===== src/rtl/ddc_iq_pack_wr.sv =====
// ddc_iq_pack_wr
//   Packs DDC I/Q sample pairs, four per word, into the shared sample RAM
//   read by the PRI frame builder. Each PRI skips gate_delay valid samples
//   after the synchronised pri rising edge, then writes data_length words
//   starting at address 0.
// Ports
//   clk, rst_n         clock, asynchronous active-low reset
//   enable             level enable; low forces IDLE and drops any partial word
//   pri                PRI pulse (asynchronous, synchronised here)
//   data_length        words per PRI, latched at the pri edge
//   gate_delay         valid samples skipped after the pri edge, latched at the edge
//   ddc_i, ddc_q       sample pair, qualified by ddc_valid
//   ram_wr/addr/din    RAM write port, one strobe per packed word
//   pri_done           pulse with the last write of a PRI
//   pri_short          pulse when a new pri edge aborts an unfinished capture
module ddc_iq_pack_wr #(
  parameter int ADDR_W = 14,
  parameter int SAMP_W = 16
) (
  input  logic                clk,
  input  logic                rst_n,
  input  logic                enable,
  input  logic                pri,
  input  logic [15:0]         data_length,
  input  logic [15:0]         gate_delay,
  input  logic [SAMP_W-1:0]   ddc_i,
  input  logic [SAMP_W-1:0]   ddc_q,
  input  logic                ddc_valid,
  output logic                ram_wr,
  output logic [ADDR_W-1:0]   ram_addr,
  output logic [8*SAMP_W-1:0] ram_din,
  output logic                pri_done,
  output logic                pri_short
);

  localparam int LANES = 4;
  localparam int LW    = 2*SAMP_W;
  localparam int CW    = ADDR_W + 1;   // word count must reach 2^ADDR_W

  localparam logic [1:0] S_IDLE = 2'd0;
  localparam logic [1:0] S_GATE = 2'd1;
  localparam logic [1:0] S_PACK = 2'd2;
  localparam logic [1:0] S_DONE = 2'd3;

  logic        p1, p2, p3;
  logic        rise;
  logic [1:0]  st;
  logic [CW-1:0] len_q, wcnt, len_clip;
  logic [15:0] gate_q, gcnt;
  logic [1:0]  lane;
  // lane_q[3] holds lane 0 so the packed vector lands MSB-first in ram_din
  logic [LANES-1:1][LW-1:0] lane_q;

  // three-flop chain: p1 is the metastability catcher, edge detect on p2/p3
  always_ff @(posedge clk or negedge rst_n) begin
    if (!rst_n) begin
      p1 <= 1'b0; p2 <= 1'b0; p3 <= 1'b0;
    end else begin
      p1 <= pri; p2 <= p1; p3 <= p2;
    end
  end
  assign rise = p2 & ~p3;

  // a PRI can never address more than the RAM holds
  always_comb begin
    len_clip = CW'(data_length);
    if (32'(data_length) > (32'd1 << ADDR_W)) len_clip = CW'(32'd1 << ADDR_W);
  end

  // lanes 0..2 are buffered; lane 3 goes straight into the write word
  for (genvar g = 1; g < LANES; g++) begin : g_lane
    logic [LW-1:0] q;
    always_ff @(posedge clk or negedge rst_n) begin
      if (!rst_n)
        q <= '0;
      else if (st == S_PACK && ddc_valid && lane == 2'(LANES-1-g))
        q <= {ddc_i, ddc_q};
    end
    assign lane_q[g] = q;
  end

  always_ff @(posedge clk or negedge rst_n) begin
    if (!rst_n) begin
      st        <= S_IDLE;
      len_q     <= '0;
      gate_q    <= '0;
      gcnt      <= '0;
      wcnt      <= '0;
      lane      <= '0;
      ram_wr    <= 1'b0;
      ram_addr  <= '0;
      ram_din   <= '0;
      pri_done  <= 1'b0;
      pri_short <= 1'b0;
    end else begin
      ram_wr    <= 1'b0;
      pri_done  <= 1'b0;
      pri_short <= 1'b0;
      if (!enable) begin
        st       <= S_IDLE;
        ram_addr <= '0;
        lane     <= '0;
      end else if (rise) begin
        // re-arm from any state; an unfinished capture is flagged and dropped
        len_q     <= len_clip;
        gate_q    <= gate_delay;
        gcnt      <= '0;
        wcnt      <= '0;
        lane      <= '0;
        pri_short <= (st == S_GATE) || (st == S_PACK);
        if (gate_delay != 16'd0)   st <= S_GATE;
        else if (len_clip != '0)   st <= S_PACK;
        else                       st <= S_DONE;
      end else begin
        case (st)
          S_GATE: if (ddc_valid) begin
            gcnt <= gcnt + 16'd1;
            // the sample that completes the gate is itself dropped
            if (gcnt + 16'd1 == gate_q) st <= (len_q != '0) ? S_PACK : S_DONE;
          end
          S_PACK: if (ddc_valid) begin
            lane <= lane + 2'd1;
            if (lane == 2'(LANES-1)) begin
              ram_wr   <= 1'b1;
              ram_addr <= wcnt[ADDR_W-1:0];
              ram_din  <= {lane_q, ddc_i, ddc_q};
              wcnt     <= wcnt + CW'(1);
              if (wcnt + CW'(1) == len_q) begin
                pri_done <= 1'b1;
                st       <= S_DONE;
              end
            end
          end
          default: ;
        endcase
      end
    end
  end

endmodule

===== config.mk =====
export PLATFORM = ihp-sg13g2
export DESIGN_NAME = ddc_iq_pack_wr
export DESIGN_NICKNAME = d
export VERILOG_FILES = /design/src/rtl/ddc_iq_pack_wr.sv
export SDC_FILE = /design/constraint.sdc
export NUM_CORES = 1
export LEC_CHECK = 0
export BUFFER_PORTS_ARGS = -buffer_cell sg13g2_buf_2
export CORE_MARGIN = 20
export CORE_UTILIZATION = 55
export CTS_CLUSTER_DIAMETER = 150
export CTS_CLUSTER_SIZE = 4
export DETAILED_ROUTE_END_ITERATION = 10
export PLACE_DENSITY = 0.8
export REMOVE_ABC_BUFFERS = 1
export SLEW_MARGIN = 20
export SYNTH_ARGS = -nofsm -noshare
export SYNTH_HDL_FRONTEND = slang
export SYNTH_SLANG_ARGS = --single-unit

===== constraint.sdc =====
create_clock -name clk -period 1.8 [get_ports clk]
set_input_delay 0.18 -clock clk [delete_from_list [all_inputs] [get_ports clk]]
set_output_delay 0.18 -clock clk [all_outputs]
set_load 0.05 [all_outputs]

==> results of run 1 <==
[stage by stage]
| step | hold slack, ps | std cells | total power, W | cell area [um^2] |
|---|---|---|---|---|
| 2_1_floorplan | 183.6 | 948 | 0.01045 | 23460 |
| 3_3_place_gp | 184.7 | 1303 | 0.01075 | 26550 |
| 3_5_place_dp | 184.8 | 1303 | 0.01079 | 26550 |
| 4_1_cts | 0.1787 | 1455 | 0.02139 | 31810 |
| 5_1_grt | 1.866 | 1462 | 0.02184 | 31920 |
| 6_report | 21.69 | 1462 | 0.02141 | 31920 |
[final timing paths]
check | from | endpoint | slack, ps | depth (start not counted)
setup reg to reg | wcnt[6]$_DFFE_PN0P_ | st[0]$_DFFE_PN0P_ | 180 | 7
hold reg to reg | p1$_DFF_PN0_ | p2$_DFF_PN0_ | 190 | 0
setup / recovery | wcnt[6]$_DFFE_PN0P_ | st[0]$_DFFE_PN0P_ | 180 | 7
max in group asynchronous | rst_n | ram_din[112]$_DFFE_PN0P_ | 1070 | 4
hold / removal | ddc_q[3] | g_lane[2].q[3]$_DFFE_PN0P_ | 20 | 2
min in group asynchronous | rst_n | wcnt[4]$_DFFE_PN0P_ | 90 | 1
[cell families (layout without fill, tap and decap cells)]
logic type,after synthesis,after routing
AND/OR/NAND/NOR,188,188
XOR/XNOR,31,31
buffers and inverters,123,558
flip-flops,310,310
multiplexers,251,251
AO/OA/AOI/OAI,124,124
[worst reg2reg max path: stages, from the launching register on]
cell	delay [ps]
dfrbpq_1	250
nand4_1	290
nor2_2	170
nand4_1	250
and3_1	140
nor4_2	180
nor4_2	80
or3_1	130
[sequential cells by signal, summed over array words and instances, names as in the netlist]
name,flops
len_q,15
st,2
gcnt,16
ram_wr,1
p1,1
gate_q,16
ram_din,128
pri_short,1
ram_addr,14
p2,1
pri_done,1
lane,2
wcnt,15
p3,1
g_lane.q,96
[cells in the mapped netlist (2+ instances only)]
library cell  number  share of area
a21o_1             8         0.0042
a21oi_1           27          0.010
a22oi_1           27          0.012
and2_1            10         0.0037
and3_1             4         0.0021
and3_2             2         0.0010
and4_1             5         0.0030
buf_1             37          0.011
buf_2             30          0.011
buf_4              6         0.0036
buf_8              6         0.0058
dfrbpq_1         310           0.63
inv_1             43         0.0097
mux2_1           251           0.19
nand2_1           34          0.010
nand2b_1           8         0.0030
nand3_1           18         0.0067
nand3b_1           2         0.0010
nand4_1           19         0.0085
nor2_1            33         0.0099
nor2b_1           12         0.0045
nor3_1             9         0.0034
nor3_2             4         0.0027
nor4_1            15         0.0067
nor4_2             5         0.0045
o21ai_1           61          0.023
or2_1              2        0.00075
or3_1              2         0.0010
or4_1              3         0.0018
xnor2_1           24          0.014
xor2_1             7         0.0042
[routing by layer]
metal,vias to the layer above,wire length [um],share of wire,GRT usage
Metal1,4752,-,-,-
Metal2,4690,28710,0.56,0.2789
Metal3,193,21460,0.42,0.1590
Metal4,0,1118,0.022,0.001053
Metal5,-,0,0,0
[cell type report]
type,instances,area [um^2]
clock buffer,97,4378
clock inverter,1,7.258
fill,1488,10800
inverter,44,241.3
multi-input combinational,594,8032
sequential,310,15190
timing repair buffer,416,4072
[report_power, final]
group / internal, W / total, W / switching (W)
combinational: 0.000424 / 0.000761 / 0.000337
sequential: 0.00987 / 0.0101 / 0.000202
clock: 0.00775 / 0.0106 / 0.00282
total: 0.0181 / 0.0214 / 0.00336
[timing repair]
| action | CTS | global route |
|---|---|---|
| hold buffers | 54 | 5 |
| endpoints found under the hold margin | 88 | 14 |
| gates resized for setup | 0 | 0 |
| setup buffers | 0 | 2 |
| setup endpoints to repair | 0 | 1 |
[cells in the final DEF (no fill, tap or decap), types with 8 or more instances in the layout]
| master | instances |
|---|---|
| dfrbpq_1 | 310 |
| mux2_1 | 251 |
| buf_2 | 227 |
| buf_1 | 123 |
| buf_16 | 96 |
| o21ai_1 | 61 |
| dlygate4sd3_1 | 59 |
| inv_1 | 43 |
| nand2_1 | 34 |
| nor2_1 | 33 |
| a22oi_1 | 27 |
| a21oi_1 | 27 |
| xnor2_1 | 24 |
| nand4_1 | 19 |
| nand3_1 | 18 |
| nor4_1 | 15 |
| nor2b_1 | 12 |
| and2_1 | 10 |
| nor3_1 | 9 |
| a21o_1 | 8 |
| nand2b_1 | 8 |
==> out/results.tsv, run 1 <==
metric	value	unit
synth_cells	1027	
min_period_over_period	0.8995	
cts_root_buf	buf_8	
synth_comb_area_leader	multiplexers	
worst_path_max_delay_cell	nand4_1	
synth_area_per_cell	23.59	um^2
synth_area	24230	um^2
fp.coreArea	42720	um^2
cts_tree	done	
ir_drop	0.007728	V
htree_levels	4	
hold_viol	0	
muxShareOfSynthArea	0.1880	
cts.path.max_buffers	3	
detailed_place_hpwl	33800	um
grt_antenna_before_repair	0	
drv_fanout	1	
dieArea	62450	um^2
routabilityCongestion	0.5198	
initial_core_util	0.5672	
arrival	1880	ps
max_stage_delay	290	ps
cp_max_fo	6	
fin_nets	1530	
violations	fanout limit	
numCtsBuffers	95	
ant_nets	0	
synthSimpleGateAreaFrac	0.07511	
port_buffers	213	
tapCellCount	0	
p_leak	1014	nW
fin_crit	1619	ps
avgRoutedWirePerCell	35.08	um
diodes	0	
syn_to_final_growth	31.73	%
synth_compound_area_frac	0.04983	
die_w	249.9	um
vias	9635	
status	complete, but fails checks	
drt-total-wl	51280	um
clk_latency	400	ps
final_core_util	0.7472	
grt_use_total	0.1065	
synth_xor_area_frac	0.01857	
cts_sinks	310	
rsz0062_at_grt	false	
synth-seq-area-share	0.6268	
via_per_inst	6.590	
grt_pass1_vias	9926	
ys_types	34	
required	2070	ps
final.setup_skew	13.57	ps
start_kind	flop	
critPathTopFamily	simple AND/OR/NAND/NOR gates	
ios	214	
synth_seq_cells	310	
finalSetupViolations	0	
rows	54	
grt_pass1_wl	76940	um
slew_violations	0	
die_y	249.9	um
fin_ws	180.9	ps
setup-tns-final	0	ps
end_kind	flop	
drive_gt1_frac	0.2360	
grt-ovfl-total	0	
ys.flop_type	dfrbpq_1	
relSlewSlack	0.8340	
yosysWarnings	1	
path_cells	nand4_1, nor2_2, nand4_1, and3_1, nor4_2, nor4_2, or3_1	
cp_num_buf_inv	0	
hold_path_class	primary input to flop	
fmax	617.6	MHz
drt_iter0_drc	490	
dr.pass1.iters	4	
dp_slack	168.5	ps
power.density	670.8	nW/um^2
max-cap-violations	0	
tightest_slew	416.2	ps
path_clk_slew	20	ps
path_class	flop to flop	
drc	0	
grt_max_degree	17	
Note: power is estimated with default switching activity, not from simulation.
==> run 2: changes to the inputs <==
==> constraint.sdc (replaced) <==
create_clock -name clk -period 1.8 [get_ports clk]
set_input_delay 0.09 -clock clk [delete_from_list [all_inputs] [get_ports clk]]
set_output_delay 0.09 -clock clk [all_outputs]
set_load 0.05 [all_outputs]
==> out/results.tsv, run 2 (synthesis gave the netlist of run 1 again) <==
metric	value	unit	change
status	complete, but fails checks		
violations	fanout limit		
numCtsBuffers	95		unchanged
grt-ovfl-total	0		unchanged
drt_iter0_drc	510		+4.1%
avgRoutedWirePerCell	34.89	um	-0.54%
largest_reg_flops	128		unchanged
hp-start	data_length[15]		
pwr-share-clk	0.493		about the same
path_clk_slew	20	ps	about the same
placedCellCount	1315		+0.92%
max_stage_delay	310	ps	+20 ps
clk_latency	390	ps	about the same
vias	9495		-1.5%
holdWs	171.1	ps	+149.4 ps
cts_root_buf	buf_8		
netSwitchingFraction	0.1571		+0.0002619
rows	54		unchanged
mostFrequentLayoutCell	dfrbpq_1		
tightest_slew	380.2	ps	-35.98 ps
final.setup_skew	8.889	ps	-4.681 ps
drc	0		unchanged
critPathTopFamily	simple AND/OR/NAND/NOR gates		
finalNonFillerCells	1483		+1.4%
drive_gt1_frac	0.2299		-0.006039
cp.depth	7		unchanged
fin_nets	1551		+1.4%
path_class	flop to flop		
worst_path_max_delay_cell	nand4_1		
crit_start	gcnt[5]$_DFFE_PN0P_		
routabilityCongestion	0.5151		-0.90%
detailed_place_hpwl	34100	um	+0.89%
power	0.02144	W	+0.12%
cts_setup_buffers	0		unchanged
power.density	666.4	nW/um^2	-0.66%
grt_pass1_wl	77310	um	+0.49%
ant_nets	0		unchanged
slew_violations	0		unchanged
r2r_start	gcnt[5]$_DFFE_PN0P_		
drv_fanout	1		unchanged
via_per_inst	6.403		-2.8%
hold_viol	0		unchanged
hold_path_class	primary input to flop		
p_comb_frac	0.037		about the same
fp.coreArea	42720	um^2	unchanged
cts_sinks	310		unchanged
tapCellCount	0		unchanged
die_y	249.9	um	unchanged
cp_max_fo	7		+1
fin_crit	1646	ps	+26.36 ps
end_kind	flop		
reg2regPathDepth	7		unchanged
seq_power_share	0.470		about the same
dr.pass1.iters	5		+1
rsz0062_at_grt	false		
min_period_over_period	0.9142		+0.01465
finalSetupViolations	0		unchanged
regMostFlops	ram_din		
htree_levels	4		unchanged
diodes	0		unchanged
initial_core_util	0.5672		unchanged
syn_to_final_growth	32.76	%	
max-cap-violations	0		unchanged
cts_tree	done		
ff2ff_setup_slack	150	ps	-30 ps
port_buffers	213		unchanged
grt_antenna_before_repair	0		unchanged
grt_pass1_vias	9919		-0.071%
relSlewSlack	0.8484		+0.01435
grt_max_degree	17		unchanged
layout_common_cells	310 x dfrbpq_1, 251 x mux2_1, 222 x buf_2		
die_w	249.9	um	unchanged
drt-total-wl	51740	um	+0.89%
p_switching	0.003368	W	+0.29%
arrival	1910	ps	+30 ps
timing.rr.end	st[0]$_DFFE_PN0P_		
ios	214		unchanged
reg_top3	ram_din x128, g_lane.q x96		
cts.path.max_buffers	3		unchanged
grt_use_total	0.1074		+0.0009285
p_leak	1004	nW	-0.99%
ir_drop	0.009497	V	+23%
critPathCapture	st[0]$_DFFE_PN0P_		
power.internal	0.01807	W	about the same
path_cells	nand4_1, or4_1, a21o_1, a221oi_1, and4_1, a21oi_1, or3_1		
fmax	607.7	MHz	-1.6%
required	2070	ps	about the same
cp_num_buf_inv	0		unchanged
dieArea	62450	um^2	unchanged
start_kind	flop		
-- run 2: cell types whose count changed in the layout (fill, tap and decap cells not counted), sizes merged --
cell,previous run,this run
buf,454,464
dlygate4sd3,59,70
-- run 2: what timing repair did --
action                                  CTS  global route
endpoints found under the setup margin    0             7
endpoints found under the hold margin   169             0
hold buffers                             70             0
gates resized for setup                   0             3
-- run 2: stage by stage --
stage	setup TNS [ps]	setup slack, ps	utilization	area (um^2)
finish	0	154.5	0.7530	32170
global placement	0	242.7	0.6233	26630
detailed placement	0	164.9	0.6235	26630
global route	0	50.02	0.7530	32170
CTS	0	133.2	0.7529	32160
floorplan	-324870	-2492	-	23460
-- run 2: layer usage --
layer,GRT usage,wire length (um)
Metal5,0,0
Metal4,0.002247,1222
Metal3,0.1588,21650
Metal2,0.2822,28870
-- run 2: worst min-delay path by stage --
stage / end / cells past startpoint
detailed placement: p1$_DFF_PN0_ / 1
floorplan: p1$_DFF_PN0_ / 0
CTS: len_q[10]$_DFFE_PN0P_ / 6
finish: len_q[12]$_DFFE_PN0P_ / 6
global route: p1$_DFF_PN0_ / 2
global placement: p1$_DFF_PN0_ / 1
-- run 2: cell type report --
type / instances / area (um^2)
fill: 1458 / 10550
clock buffer: 97 / 4378
timing repair buffer: 437 / 4322
clock inverter: 1 / 7.258
sequential: 310 / 15190
inverter: 44 / 241.3
multi-input combinational: 594 / 8032
-- run 2: worst min-delay path, stage by stage --
cell     delay, ps
buf_2           70
nor4_1          50
nand4_1         50
a21oi_1        150
a22oi_1         90
inv_1           30
-- run 2: power by group through the flow --
stage               logic (W)  registers [W]  clock network (W)
floorplan            0.000394         0.0101                  0
global placement     0.000647         0.0101                  0
detailed placement   0.000668         0.0101                  0
CTS                  0.000779         0.0101             0.0106
global route         0.000852         0.0101             0.0109
finish               0.000789         0.0101             0.0106
